--- config.mk ---
export PLATFORM = ihp-sg13g2
export DESIGN_NAME = seg_scanner
export DESIGN_NICKNAME = d
export VERILOG_FILES = /design/src/rtl/seg_scan_pkg.sv /design/src/rtl/seg_dwell_timer.sv /design/src/rtl/seg_scanner.sv
export SDC_FILE = /design/constraint.sdc
export NUM_CORES = 1
export LEC_CHECK = 0
export ABC_AREA = 0
export BUFFER_PORTS_ARGS = -buffer_cell sg13g2_buf_1
export CAP_MARGIN = 20
export CORE_AREA = 22 22 96 136
export CTS_BUF_LIST = sg13g2_buf_4
export DETAILED_ROUTE_END_ITERATION = 10
export DIE_AREA = 0 0 118 158
export GPL_ROUTABILITY_DRIVEN = 0
export GPL_TIMING_DRIVEN = 0
export PLACE_DENSITY_LB_ADDON = 0.3
export SYNTH_ARGS = -nofsm -noshare
export SYNTH_HDL_FRONTEND = slang
export SYNTH_HIERARCHICAL = 1
export SYNTH_SLANG_ARGS = --single-unit
--- constraint.sdc ---
create_clock -name clk -period 2.45 [get_ports clk]
set_input_delay 0.1225 -clock clk [delete_from_list [all_inputs] [get_ports clk]]
set_output_delay 0.1225 -clock clk [all_outputs]
set_load 0.05 [all_outputs]
--- src/rtl/seg_scan_pkg.sv ---
// Shared types and constants for the multiplexed seven-segment scanner.
package seg_scan_pkg;

    // Width of one octal display digit.
    localparam int unsigned DIGIT_W = 3;

    // Scan sequencer states.
    typedef enum logic [1:0] {
        IDLE,
        SHOW,
        BLANK
    } scan_state_e;

endpackage

--- src/rtl/seg_dwell_timer.sv ---
// Loadable down-counter with a zero flag; times both digit dwell and inter-digit blanking.
module seg_dwell_timer #(
    parameter int unsigned CNT_W = 4
) (
    input  logic             clk,
    input  logic             rst_n,
    input  logic             load_i,
    input  logic [CNT_W-1:0] load_val_i,
    output logic [CNT_W-1:0] count_o,
    output logic             zero_o
);

    logic [CNT_W-1:0] cnt_q;

    // Reload on request, otherwise count down and park at zero.
    always_ff @(posedge clk or negedge rst_n) begin
        if (!rst_n) begin
            cnt_q <= '0;
        end else if (load_i) begin
            cnt_q <= load_val_i;
        end else if (cnt_q != '0) begin
            cnt_q <= cnt_q - 1'b1;
        end
    end

    assign count_o = cnt_q;
    assign zero_o  = (cnt_q == '0);

endmodule

--- src/rtl/seg_scanner.sv ---
// Multiplexed display scanner: steps through NUM_DIGITS octal digits with dwell and blanking
// periods, optional leading-zero suppression, and a frame-synchronous load handshake.
module seg_scanner
    import seg_scan_pkg::*;
#(
    parameter int unsigned NUM_DIGITS   = 4,
    parameter int unsigned DWELL_CYCLES = 1000,
    parameter int unsigned BLANK_CYCLES = 16
) (
    input  logic                          clk,
    input  logic                          rst_n,
    input  logic                          run,
    input  logic                          lz_blank,
    input  logic                          load_valid,
    input  logic [DIGIT_W*NUM_DIGITS-1:0] load_data,
    output logic                          load_ready,
    output logic [DIGIT_W-1:0]            segin,
    output logic                          seg_en,
    output logic [NUM_DIGITS-1:0]         digit_sel,
    output logic                          frame_done
);

    localparam int unsigned DataW  = DIGIT_W * NUM_DIGITS;
    localparam int unsigned MaxCyc = (DWELL_CYCLES > BLANK_CYCLES) ? DWELL_CYCLES : BLANK_CYCLES;
    localparam int unsigned CntW   = $clog2(MaxCyc);
    localparam int unsigned IdxW   = $clog2(NUM_DIGITS);

    localparam logic [IdxW-1:0] LastIdx   = IdxW'(NUM_DIGITS - 1);
    localparam logic [CntW-1:0] DwellLoad = CntW'(DWELL_CYCLES - 1);
    localparam logic [CntW-1:0] BlankLoad = CntW'(BLANK_CYCLES - 1);

    // Display data path
    logic [DataW-1:0] display_q, display_d;
    logic [DataW-1:0] shadow_q, shadow_d;
    logic             pending_q, pending_d;
    logic             commit;
    logic             accept;

    // Sequencer
    scan_state_e          state_q, state_d;
    logic [IdxW-1:0]      idx_q, idx_d;
    logic [DIGIT_W-1:0]   segin_q, segin_d;
    logic                 seg_en_q, seg_en_d;
    logic [NUM_DIGITS-1:0] digit_sel_q, digit_sel_d;
    logic                 frame_done_q, frame_done_d;

    // Timer interface
    logic            tmr_load;
    logic [CntW-1:0] tmr_val;
    logic [CntW-1:0] tmr_count;
    logic            tmr_zero;

    // Digit decode helpers
    logic [DIGIT_W-1:0]    disp_digits [NUM_DIGITS];
    logic                  upper_zero;
    logic                  suppress;
    logic [NUM_DIGITS-1:0] sel_onehot;

    seg_dwell_timer #(
        .CNT_W (CntW)
    ) u_timer (
        .clk        (clk),
        .rst_n      (rst_n),
        .load_i     (tmr_load),
        .load_val_i (tmr_val),
        .count_o    (tmr_count),
        .zero_o     (tmr_zero)
    );

    assign load_ready = !pending_q;
    assign accept     = load_valid && !pending_q;
    // Pending data only lands between frames, or straight away while idle.
    assign commit     = pending_q && ((state_q == IDLE) || frame_done_q);

    // Shadow capture on handshake, display update on commit.
    always_comb begin
        display_d = display_q;
        shadow_d  = shadow_q;
        pending_d = pending_q;
        if (commit) begin
            display_d = shadow_q;
            pending_d = 1'b0;
        end else if (accept) begin
            shadow_d  = load_data;
            pending_d = 1'b1;
        end
    end

    // Display, shadow and pending flag registers.
    always_ff @(posedge clk or negedge rst_n) begin
        if (!rst_n) begin
            display_q <= '0;
            shadow_q  <= '0;
            pending_q <= 1'b0;
        end else begin
            display_q <= display_d;
            shadow_q  <= shadow_d;
            pending_q <= pending_d;
        end
    end

    // Scan sequencing: next state, digit index, timer reloads and end-of-frame pulse.
    always_comb begin
        state_d      = state_q;
        idx_d        = idx_q;
        frame_done_d = 1'b0;
        tmr_load     = 1'b0;
        tmr_val      = DwellLoad;
        if (!run) begin
            state_d = IDLE;
            idx_d   = '0;
        end else begin
            unique case (state_q)
                IDLE: begin
                    state_d  = SHOW;
                    idx_d    = '0;
                    tmr_load = 1'b1;
                end
                SHOW: begin
                    if (tmr_zero) begin
                        state_d  = BLANK;
                        tmr_load = 1'b1;
                        tmr_val  = BlankLoad;
                        // A single blank cycle is also the final one.
                        frame_done_d = (idx_q == LastIdx) && (BLANK_CYCLES == 1);
                    end
                end
                BLANK: begin
                    if (tmr_zero) begin
                        state_d  = SHOW;
                        tmr_load = 1'b1;
                        idx_d    = (idx_q == LastIdx) ? '0 : idx_q + 1'b1;
                    end else begin
                        frame_done_d = (idx_q == LastIdx) && (tmr_count == CntW'(1));
                    end
                end
                default: state_d = IDLE;
            endcase
        end
    end

    // Leading-zero test for the digit about to be shown.
    always_comb begin
        upper_zero = 1'b1;
        for (int i = 0; i < NUM_DIGITS; i++) begin
            disp_digits[i] = display_d[DIGIT_W*i +: DIGIT_W];
            if ((i >= int'(idx_d)) && (disp_digits[i] != '0)) begin
                upper_zero = 1'b0;
            end
        end
        suppress = lz_blank && (idx_d != '0) && upper_zero;
    end

    // Decoder code/enable for the coming cycle; digit drive trails them by one cycle.
    always_comb begin
        segin_d  = segin_q;
        seg_en_d = 1'b0;
        if (state_d == SHOW) begin
            segin_d  = disp_digits[idx_d];
            seg_en_d = !suppress;
        end
        sel_onehot  = {{(NUM_DIGITS-1){1'b0}}, 1'b1} << idx_q;
        digit_sel_d = seg_en_q ? ~sel_onehot : '1;
    end

    // Sequencer state and registered outputs.
    always_ff @(posedge clk or negedge rst_n) begin
        if (!rst_n) begin
            state_q      <= IDLE;
            idx_q        <= '0;
            segin_q      <= '0;
            seg_en_q     <= 1'b0;
            digit_sel_q  <= '1;
            frame_done_q <= 1'b0;
        end else begin
            state_q      <= state_d;
            idx_q        <= idx_d;
            segin_q      <= segin_d;
            seg_en_q     <= seg_en_d;
            digit_sel_q  <= digit_sel_d;
            frame_done_q <= frame_done_d;
        end
    end

    assign segin      = segin_q;
    assign seg_en     = seg_en_q;
    assign digit_sel  = digit_sel_q;
    assign frame_done = frame_done_q;

endmodule
==> impl_table.tex <==
\begin{tabular}{lr}
\hline
Metric & Value \\
\hline
\multicolumn{2}{l}{\textbf{Synth}} \\
\quad Dominant synthesized flop cell & dfrbpq\_1 \\
\quad Top cell type's share of synthesized area & 0.556 \\
\quad Syn Std Cell Area & 4230 sq um \\
\quad Number of instances in the synthesized netlist & 208 \\
\quad \#FFs+latches synth & 48 \\
\quad Cell taking the most area after synthesis & dfrbpq\_1 \\
\quad Average cell area after synthesis & 20.3 sq um \\
\quad Number of unique standard cell types used by synthesis & 36 \\
\quad Warning count from the yosys run & 4 \\
\quad Top cells by area in the synthesized netlist & dfrbpq\_1, mux2\_1, mux4\_1, inv\_1, nor3\_1 \\
\quad Seq/Total Area, Yosys & 0.556 \\
\multicolumn{2}{l}{\textbf{STA}} \\
\quad Final-report max-slew violation count & 0 \\
\quad Transition time at the pin with the least slew margin & 0.321 ns \\
\quad Worst Hold Slack & around 0.08 ns \\
\quad Worst clock skew on the final layout & 0.00571 ns \\
\quad Sum of negative setup slack & 0 ns \\
\quad Highest clock rate & 468 MHz \\
\quad Number of max-fanout violations in the final report & 0 \\
\quad Setup violators final & 0 \\
\quad Final number of hold-violating endpoints & 0 \\
\quad Unrepaired setup endpoints after global routing & no \\
\quad Min Clock Period, post-route & 2.14 ns \\
\quad Share of the clock period used by the worst path & 0.872 \\
\quad Remaining max-slew budget at the tightest pin & 0.872 \\
\multicolumn{2}{l}{\textbf{Cells and area}} \\
\quad Layout cell share with drive strength beyond 1 & 0.0849 \\
\quad Final layout net count & 278 \\
\quad Antenna diode count & 0 \\
\quad Final-layout fill cell count & 444 \\
\quad Top library cells by usage in the layout, fill and taps aside & dfrbpq\_1, buf\_1, mux2\_1, inv\_1 \\
\quad Final core occ & 0.575 \\
\quad Synth-to-layout area growth & 10.3\% \\
\quad Most frequent standard cell in the layout excluding fill and tap cells & dfrbpq\_1 \\
\multicolumn{2}{l}{\textbf{Floorplan}} \\
\quad Number of core rows & 29 \\
\quad Tapcells & 0 \\
\quad Die Area & 18600 sq um \\
\quad Effective utilization at floorplan & 0.521 \\
\quad Number of ports placed on the die boundary & 27 \\
\quad Core area & 8100 sq um \\
\quad Die height & 158 microns \\
\quad Die Span X & 118 microns \\
\multicolumn{2}{l}{\textbf{Clock network}} \\
\quad Number of CTS-inserted buffers & 9 \\
\quad Number of instances resized during post-cts repair & 0 \\
\quad H-tree Lvls & 3 \\
\quad Clk slew on worst S/H paths & approximately 0.05 ns \\
\quad Maximum clock path buffer count & 2 \\
\quad Clock root buffer & buf\_4 \\
\quad Clk sink count & 48 \\
\quad Hold-fix buffer count after cts & 0 \\
\quad Clock tree from TritonCTS & done \\
\quad Post-CTS repair timing setup buffer count & 0 \\
\quad Clock latency at the later pin of the worst-skew pair & 0.23 ns \\
\multicolumn{2}{l}{\textbf{Power and ir drop}} \\
\quad Total design power & 2.00 mW \\
\quad IR Drop Worst-Case VDD & 2790 uV \\
\quad Leakage & 235 nW \\
\quad Power per cell area & 429 nW/um\^{}2 \\
\multicolumn{2}{l}{\textbf{Setup path}} \\
\quad Cell repeated most along the worst path & mux2\_1 \\
\quad CP max FO & 8 \\
\quad Data required, critical path & 2.56 ns \\
\quad Crit Path Category & flip-flop to flip-flop \\
\quad Critical Path, Cell by Cell & or4\_2, nor4\_2, buf\_1, nor2b\_1, a221oi\_1, nand2b\_2, mux2\_1, mux4\_1, mux2\_1 \\
\quad Endpoint class of the critical path & flip-flop \\
\quad Worst endpoint data arrival time & 2.25 ns \\
\quad Largest incremental delay on the critical path & 0.31 ns \\
\quad Cell with the largest stage delay on the worst path & or4\_2 \\
\quad Critical path launch point type & flip-flop \\
\multicolumn{2}{l}{\textbf{Detailed routing}} \\
\quad Avg WL per Cell & 26.5 microns \\
\quad Sum of routed wire length over all layers & 6.85 mm \\
\quad DR vias & 1607 \\
\quad Metal3 wirelength from detailed routing & $\sim$2.5 mm \\
\quad Sum of Metal4 wire segment lengths after detailed routing & roughly 120 microns \\
\quad Initial DRT Pass Iterations & 4 \\
\quad Wire length on Metal2 & 4.24 mm \\
\quad Highest metal layer used by the detailed router & Metal5 \\
\quad Post-route DRC violation count & 0 \\
\quad Number of DRC markers in iteration 0 & between 100 and 150 \\
\quad Antenna-violating nets left & 0 \\
\quad Avg Vias per Cell & 6.20 \\
\multicolumn{2}{l}{\textbf{GRT}} \\
\quad Overall Global Routing Usage & 0.0547 \\
\quad Global-route wire length before repair & roughly 11 mm \\
\quad Vias in the first global route & roughly 1600 \\
\quad Grt ovf & 0 \\
\quad Initial antenna violation count & 0 \\
\quad Largest net degree at the start of global routing & 9 \\
\multicolumn{2}{l}{\textbf{Min path}} \\
\quad Hold Crit Class & input port to flip-flop \\
\multicolumn{2}{l}{\textbf{Place}} \\
\quad Post-detailed-placement half-perimeter wirelength & 5.34 mm \\
\quad Port-buffer cells & 26 \\
\multicolumn{2}{l}{\textbf{Run status}} \\
\quad Status & finished clean \\
\multicolumn{2}{l}{\textbf{Run}} \\
\quad Max-capacitance violation count & 0 \\
\hline
\end{tabular}
[cell families (layout without fill, tap and decap cells)]
kind of cell    Yosys count  after routing  share of synthesized area
xor+xnor                  2              2                    0.00687
flops                    48             48                      0.556
buf+inv                  25             74                     0.0386
mux                      37             37                      0.174
other cells               2              4                    0.00344
compound gates           27             27                     0.0656
simple gates             67             67                      0.155
[path summary, 6_finish.rpt]
kind,start,end,slack [ns],cells after the start
min in group asynchronous,rst_n,u_timer/count_o[7]$_DFFE_PN0P_,0.23,2
worst max register to register,u_timer/count_o[0]$_DFFE_PN0P_,segin[1]$_DFFE_PN0P_,0.31,9
max in group asynchronous,rst_n,display_q[11]$_DFF_PN0_,1.70,4
worst max-delay path,u_timer/count_o[0]$_DFFE_PN0P_,segin[1]$_DFFE_PN0P_,0.31,9
worst min register to register,seg_en$_DFF_PN0_,digit_sel[2]$_DFF_PN1_,0.30,2
worst min-delay path,load_data[5],shadow_q[5]$_DFFE_PN0P_,0.08,2
[stage by stage]
stage          cells  area [sq um]  setup slack [ns]
6_report         259          4660             0.314
5_1_grt          259          4660             0.157
4_1_cts          259          4660             0.305
3_5_place_dp     250          4530             0.321
3_3_place_gp     236          4430             0.324
2_1_floorplan    210          4240             0.586
[where the power goes]
group / internal (mW) / switching [mW]
Clock: 0.135 / 0.160
Sequential: 1.29 / 0.0912
Combinational: 0.173 / 0.150
[registers in the layout, summed over array words and instances, names as in the netlist]
register         flops
digit_sel            4
u_timer/count_o     10
segin                3
frame_done           1
idx_q                2
display_q           12
state_q              2
shadow_q            12
seg_en               1
pending_q            1
[synthesized netlist by cell type (6+ instances only)]
library cell	n
dfrbpq_1	48
nor2b_1	9
nor3_1	11
o21ai_1	6
nor2_1	6
nand2b_1	9
inv_1	20
mux2_1	32
nand2_1	8
nor4_1	6
a22oi_1	7
a21oi_1	9
[routing by layer]
layer / vias up / GRT usage
Metal4: 2 / 0.000794
Metal1: 872 / -
Metal3: 28 / 0.0694
Metal5: - / 0
Metal2: 705 / 0.162
[worst max-delay path: cells and delay by family, from the launching register on]
family | cells | cell delay, ns
flops | 1 | 0.23
mux | 3 | 0.48
buf+inv | 1 | 0.20
simple gates | 4 | 0.80
compound gates | 1 | 0.31
[layout make-up]
class	instances	area, sq um	share of cell area
tie	4	29.0	0.00623
clock buffer	9	131	0.0280
multi-input combinational	133	1700	0.364
timing repair buffer	40	290	0.0623
inverter	20	109	0.0234
sequential	48	2350	0.504
buffer	5	54.4	0.0117
Note: power is estimated with default switching activity, not from simulation.
